`src/rtl/spi_master_param.sv`:
```
// Parametrised SPI master with a control register and an in-place exchange
// buffer. Each word in buf[0..n_tx_end] is shifted out MSB-first and
// replaced with the word shifted in from miso_i.
module spi_master_param #(
  parameter int DATA_W  = 8,
  parameter int DEPTH   = 256,
  parameter int N_CS    = 1,
  parameter int CLK_DIV = 4,
  localparam int ADDR_W = $clog2(DEPTH)
) (
  input  logic              clk_i,
  input  logic              reset_i,
  input  logic              reg_sel_i,
  input  logic              wr_i,
  input  logic [ADDR_W-1:0] addr_i,
  input  logic [31:0]       in_i,
  output logic [31:0]       out_o,
  input  logic              miso_i,
  output logic              mosi_o,
  output logic              sclk_o,
  output logic [N_CS-1:0]   cs_n_o,
  output logic              busy_o,
  output logic              tx_done_o
);

  localparam int DIV_W  = (CLK_DIV > 1) ? $clog2(CLK_DIV) : 1;
  localparam int EDGE_W = $clog2(2 * DATA_W);

  typedef enum logic [2:0] {IDLE, SETUP, TRANSFER, STORE, FINISH} state_t;

  // Writable part of the control register, laid out exactly as bits [15:0].
  typedef struct packed {
    logic [7:0] n_tx_end;
    logic [1:0] cs_sel;
    logic       cpha;
    logic       cpol;
    logic       all_zeros;
    logic       all_ones;
    logic       cs_ctrl;
    logic       send;
  } ctrl_t;

  state_t            state_q, state_d;
  ctrl_t             ctrl_q;
  logic [8:0]        rx_cnt_q;
  logic [7:0]        k_q;
  logic [7:0]        k_next;
  logic [DIV_W-1:0]  div_cnt_q;
  logic [EDGE_W-1:0] edge_cnt_q;
  logic [DATA_W-1:0] tx_sh_q;
  logic [DATA_W-1:0] rx_sh_q;
  logic [DATA_W-1:0] mem [DEPTH];

  logic              host_wr_ctrl;
  logic              host_wr_buf;
  logic              start;
  logic              div_done;
  logic              last_edge;
  logic              last_word;
  logic              sample_edge;
  logic [DATA_W-1:0] word_first;
  logic [DATA_W-1:0] word_next;
  logic [N_CS-1:0]   cs_pattern;
  logic [31:0]       ctrl_word;
  logic              unused_in;

  // Fixed patterns override buffer data; all_ones wins over all_zeros.
  function automatic logic [DATA_W-1:0] tx_word(input ctrl_t c, input logic [DATA_W-1:0] raw);
    if (c.all_ones)  return '1;
    if (c.all_zeros) return '0;
    return raw;
  endfunction

  // Host accesses are locked out for the whole transaction.
  assign host_wr_ctrl = wr_i && !reg_sel_i && !busy_o;
  assign host_wr_buf  = wr_i &&  reg_sel_i && !busy_o;
  // send is accepted on the write itself, so fields written alongside it apply.
  assign start        = host_wr_ctrl && in_i[0];

  assign div_done    = (div_cnt_q == DIV_W'(CLK_DIV - 1));
  assign last_edge   = (edge_cnt_q == EDGE_W'(2 * DATA_W - 1));
  assign last_word   = (k_q == ctrl_q.n_tx_end);
  // Even edges are leading; cpha=0 samples on leading, cpha=1 on trailing.
  assign sample_edge = (~edge_cnt_q[0]) != ctrl_q.cpha;
  assign k_next      = k_q + 8'd1;

  assign word_first = tx_word(ctrl_q, mem[0]);
  assign word_next  = tx_word(ctrl_q, mem[k_next[ADDR_W-1:0]]);
  assign ctrl_word  = {7'd0, rx_cnt_q, ctrl_q};
  assign unused_in  = ^in_i[31:16];

  // Chip-select decode: idle level follows cs_ctrl, asserted outside IDLE.
  always_comb begin
    cs_pattern = '1;
    for (int i = 0; i < N_CS; i++) begin
      if (int'(ctrl_q.cs_sel) == i) begin
        cs_pattern[i] = (state_q == IDLE) ? ~ctrl_q.cs_ctrl : 1'b0;
      end
    end
  end

  // State register.
  always_ff @(posedge clk_i or negedge reset_i) begin
    // NOTE: every flop is updated with <= so all registers sample the same
    // pre-edge values; a blocking '=' here would create order-dependent races.
    if (!reset_i) state_q <= IDLE;
    else          state_q <= state_d;
  end

  // Next-state logic.
  always_comb begin
    // NOTE: default assigned first so every path drives state_d; without it
    // the unlisted paths would infer a latch.
    state_d = state_q;
    case (state_q)
      IDLE:     if (start) state_d = SETUP;
      SETUP:    if (div_done) state_d = TRANSFER;
      TRANSFER: if (div_done && last_edge) state_d = STORE;
      STORE:    state_d = last_word ? FINISH : TRANSFER;
      FINISH:   if (div_done) state_d = IDLE;
      default:  state_d = IDLE;
    endcase
  end

  // Control register, counters, shift registers and SPI pins.
  always_ff @(posedge clk_i or negedge reset_i) begin
    if (!reset_i) begin
      ctrl_q     <= '0;
      rx_cnt_q   <= '0;
      k_q        <= '0;
      div_cnt_q  <= '0;
      edge_cnt_q <= '0;
      tx_sh_q    <= '0;
      rx_sh_q    <= '0;
      sclk_o     <= 1'b0;
      mosi_o     <= 1'b0;
      cs_n_o     <= '1;
      busy_o     <= 1'b0;
      tx_done_o  <= 1'b0;
    end else begin
      tx_done_o <= 1'b0;
      cs_n_o    <= cs_pattern;

      if (state_q inside {IDLE, STORE} || div_done) div_cnt_q <= '0;
      else                                         div_cnt_q <= div_cnt_q + DIV_W'(1);

      if (host_wr_ctrl) ctrl_q <= ctrl_t'(in_i[15:0]);

      case (state_q)
        IDLE: begin
          sclk_o <= ctrl_q.cpol;
          if (start) begin
            busy_o   <= 1'b1;
            rx_cnt_q <= '0;
            k_q      <= '0;
          end
        end
        SETUP: begin
          sclk_o     <= ctrl_q.cpol;
          edge_cnt_q <= '0;
          if (div_cnt_q == '0) begin
            tx_sh_q <= word_first;
            if (!ctrl_q.cpha) mosi_o <= word_first[DATA_W-1];
          end
        end
        TRANSFER: begin
          if (div_done) begin
            sclk_o     <= ~sclk_o;
            edge_cnt_q <= last_edge ? '0 : edge_cnt_q + EDGE_W'(1);
            if (sample_edge) begin
              rx_sh_q <= {rx_sh_q[DATA_W-2:0], miso_i};
            end else begin
              // cpha=1 presents the current MSB; cpha=0 moves to the next bit.
              tx_sh_q <= tx_sh_q << 1;
              mosi_o  <= ctrl_q.cpha ? tx_sh_q[DATA_W-1] : tx_sh_q[DATA_W-2];
            end
          end
        end
        STORE: begin
          rx_cnt_q <= rx_cnt_q + 9'd1;
          if (!last_word) begin
            k_q     <= k_next;
            tx_sh_q <= word_next;
            if (!ctrl_q.cpha) mosi_o <= word_next[DATA_W-1];
          end
        end
        FINISH: begin
          if (div_done) begin
            ctrl_q.send <= 1'b0;
            tx_done_o   <= 1'b1;
            busy_o      <= 1'b0;
          end
        end
        default: ;
      endcase
    end
  end

  // Exchange buffer: received words overwrite their slot, host writes when idle.
  always_ff @(posedge clk_i) begin
    // NOTE: the buffer is deliberately left out of reset so it maps onto plain
    // RAM; its contents survive reset.
    if (state_q == STORE)  mem[k_q[ADDR_W-1:0]] <= rx_sh_q;
    else if (host_wr_buf)  mem[addr_i]          <= in_i[DATA_W-1:0];
  end

  // Registered read port, refreshed every cycle.
  always_ff @(posedge clk_i or negedge reset_i) begin
    if (!reset_i)       out_o <= '0;
    else if (reg_sel_i) out_o <= 32'(mem[addr_i]);
    else                out_o <= ctrl_word;
  end

endmodule

```
`config.mk`:
```
export PLATFORM = asap7
export DESIGN_NAME = spi_master_param
export DESIGN_NICKNAME = d
export VERILOG_FILES = /design/src/rtl/spi_master_param.sv
export SDC_FILE = /design/constraint.sdc
export NUM_CORES = 2
export LEC_CHECK = 0
export BUFFER_PORTS_ARGS = -buffer_cell BUFx3_ASAP7_75t_R
export CAP_MARGIN = 20
export CORE_MARGIN = 2
export CORE_UTILIZATION = 54
export CORNER = TC
export CTS_BUF_LIST = BUFx8_ASAP7_75t_R
export CTS_CLUSTER_SIZE = 20
export DETAILED_ROUTE_END_ITERATION = 8
export PLACE_DENSITY = 0.72
export REMOVE_ABC_BUFFERS = 1
export SYNTH_ARGS = -nofsm -noshare
export SYNTH_HDL_FRONTEND = slang
export SYNTH_SLANG_ARGS = --single-unit
```
`constraint.sdc`:
```
# times in ps, capacitances in fF
create_clock -name clk_i -period 900 [get_ports clk_i]
set_input_delay 180 -clock clk_i [delete_from_list [all_inputs] [get_ports clk_i]]
set_output_delay 180 -clock clk_i [all_outputs]
set_load 2 [all_outputs]
```
==> flow_summary.json <==
{
  "status": "finished, violations left",
  "violations": "slew limit",
  "vias_per_cell": 9.56,
  "grt_overflow": 0,
  "syn_inst": 14600,
  "setup_ws_ps": 192,
  "min_period_ps": 708,
  "maxCapViolations": 0,
  "avgSynthCellArea_sq_um": 0.124,
  "irDropWorstVdd_mv": 4.17,
  "slew_headroom_pct": -30.7,
  "post-place-ws_ps": 143,
  "synth_ff_type": "DFFHQNx1",
  "cts_buffers": 273,
  "critPathMaxFanout": 80,
  "leakagePower_nw": 1850,
  "initial_core_util_pct": 54.2,
  "die_w_um": 62.0,
  "arrival_ps": 819,
  "ys_types": 50,
  "cp_common_cell": "OA211x2",
  "dp_hpwl_um": 32500,
  "grt_pass1_vias": 118000,
  "holdWs_ps": 53.1,
  "clk_pin_slew_ps": 15,
  "final.setup_skew_ps": 11.0,
  "drv_slew": 217,
  "power_density_nw_per_um2": 6220,
  "holdBufCountCts": 0,
  "tightest_slew_ps": 418,
  "ys_warn_count": 1,
  "critPathSlowestCell": "DFFASRHQNx1",
  "first_pass_iters": 6,
  "cts_setup_buffers": 0,
  "startpoint": "k_q[1]",
  "wl_um": 54000,
  "setup_viol": 0,
  "hold_viol_final": 0,
  "grt_pass1_wl_um": 75500,
  "drive_gt1_share_pct": 40.2,
  "drt_iter0_markers": 3417,
  "area_delta_synth_final_pct": -0.787,
  "core_region_area_sq_um": 3340,
  "cp.required_ps": 1010,
  "crit_chain": "BUFx10 > NAND2x2 > BUFx24 > BUFx6f > OA22x2 > AND4x1 > AO21x1 > OA211x2 > OR3x1 > OA211x2 > OR4x1 > NAND2x1",
  "rsz0062_at_grt": "no",
  "ctsResizeCount": 0,
  "worst_setup_path_end_kind": "flop",
  "gp_congestion": 0.637,
  "io_buffers": 58,
  "drc": 0,
  "track_usage_pct": 16.0,
  "worst_r2r_startpoint": "k_q[1]",
  "diodes": 0,
  "worstHoldPathType": "reg -> reg",
  "ctsLongestPathBuffers": 4,
  "fin_crit_sh_pct": 78.7,
  "htree_num_levels": 5,
  "dieHeight_um": 62.0,
  "netlist_area_sq_um": 1810,
  "insertion_delay_ps": 134,
  "grt_start_max_net_pins": 154,
  "ys_top_cells_by_area": "DFFHQNx1 (33%), OA21x2 (16%), NAND2x1 (12%), AO21x1 (8.2%), BUFx2 (4.4%)",
  "root_buffer": "BUFx8",
  "routedWlPerCell_um": 3.73,
  "synth_seq_cells": 2136,
  "wl_m3_um": 24800,
  "postSynth.asyncResetShare_pct": 4.12,
  "cts.sinks": 2136,
  "yosys.area.top_type": "DFFHQNx1",
  "ant_nets": 0,
  "die_area_sq_um": 3840,
  "m2Wirelength_um": 17200,
  "final_nets": 13700,
  "synth_top_area_share_pct": 32.9,
  "cpPeakStageDelay_ps": 109,
  "rows": 214,
  "fmax_mhz": 1410,
  "min_from": "mem[58][0]",
  "p_total_mw": 11.2,
  "critPathKind": "reg -> reg",
  "startpoint_type": "flop",
  "cts_tree": "built",
  "num_vias": 138000,
  "io_pins": 82,
  "wl_m4_um": 10000,
  "yosysSeqAreaShare_pct": 34.8
}
sequential cells by signal (all words and copies together), names as in the netlist:
register and cells:
sclk_o 1, mosi_o 1, ctrl_q 16, state_q 3, tx_done_o 1, mem 2048, rx_sh_q 8, div_cnt_q 2
busy_o 1, out_o 25, rx_cnt_q 9, cs_n_o 1, tx_sh_q 8, k_q 8, edge_cnt_q 4
routing by layer:
layer	global-route usage, %	up-vias	share of wire [%]
M7	0	-	0
M6	0	0	0.072
M5	3.70	33	3.8
M4	7.99	1261	19
M3	31.3	12600	46
M2	35.6	76100	32
M1	-	48300	-
synth_stat cells, types with 46 or more instances:
cell type and count:
OAI21x1 97, OA211x2 557, BUFx2 1088, AOI21x1 187, OA222x2 50, NAND2x1 2390
AND3x1 74, DFFHQNx1 2048, OA21x2 2762, OAI22x1 47, BUFx3 280, AND2x2 891
OR2x2 445, AO32x1 46, OA22x2 96, INVx1 311, OR3x1 430, AO221x1 64
AO22x1 356, BUFx4f 153, DFFASRHQNx1 88, BUFx6f 107, AO21x1 1710, NOR2x1 141
through the flow:
| stage | util [%] | std cells | setup TNS (ps) | area, sq um |
|---|---|---|---|---|
| after floorplan | - | 13100 | -4524990 | 1680 |
| after global placement | 51.8 | 14000 | 0 | 1730 |
| after detailed placement | 51.8 | 14000 | 0 | 1730 |
| after CTS | 53.8 | 14500 | 0 | 1800 |
| after global routing | 53.8 | 14500 | 0 | 1800 |
| final | 53.8 | 14500 | 0 | 1800 |
final timing paths:
check / endpoint / slack (ps) / depth (start not counted)
max: tx_sh_q[0] / 192 / 12
min: mem[58][0] / 53 / 1
max reg2reg: tx_sh_q[0] / 192 / 12
min reg2reg: mem[58][0] / 53 / 1
max in group asynchronous: cs_n_o / 627 / 2
min in group asynchronous: rx_cnt_q[8] / 64 / 1
kinds of logic after synthesis:
family          after synthesis  share of synthesized area [%]
flops                      2136                           34.8
other cells                   2                        0.00482
compound gates             6051                           34.9
buf+inv                    1944                           8.34
xor+xnor                     20                          0.177
simple gates               4470                           21.8
critical path: cells and delay by family (launching register included):
| kind | cells | cell delay [ps] |
|---|---|---|
| compound gates | 4 | 140 |
| simple gates | 5 | 145 |
| flops | 1 | 109 |
| buf+inv | 3 | 184 |
report_power, final:
part | internal (mW) | switching, mW | total (mW)
registers | 3.58 | 0.411 | 4.00
logic | 2.44 | 2.35 | 4.79
clock network | 1.34 | 1.06 | 2.40
total | 7.36 | 3.83 | 11.2
final cells by class:
class	count	area (sq um)
clock inverter	115	5.73
clock buffer	350	61.2
inverter	315	14.2
sequential	2136	631
multi-input combinational	10500	1030
tie	95	4.16
fill	16500	1550
timing repair buffer	286	33.0
tap	644	18.8
placed cells by master (no fill, tap or decap), types with 38 or more instances in the layout:
cell type | netlist | routed
OR2x2 | 445 | 445
NAND2x1 | 2390 | 2390
AO32x1 | 46 | 46
NOR2x1 | 141 | 141
BUFx8 | 0 | 351
AO22x1 | 356 | 356
AO21x1 | 1710 | 1703
DFFHQNx1 | 2048 | 2048
AND2x2 | 891 | 891
TIEHIx1 | 1 | 88
OA22x2 | 96 | 96
OR3x1 | 430 | 430
OA222x2 | 50 | 50
OAI21x1 | 97 | 97
BUFx6f | 107 | 72
OAI22x1 | 47 | 47
AOI21x1 | 187 | 187
AND3x1 | 74 | 74
AND4x1 | 38 | 38
AOI211x1 | 45 | 45
DFFASRHQNx1 | 88 | 88
AO221x1 | 64 | 64
BUFx3 | 280 | 188
OA211x2 | 557 | 557
OA21x2 | 2762 | 2762
INVx1 | 311 | 397
Note: power is estimated with default switching activity, not from simulation.
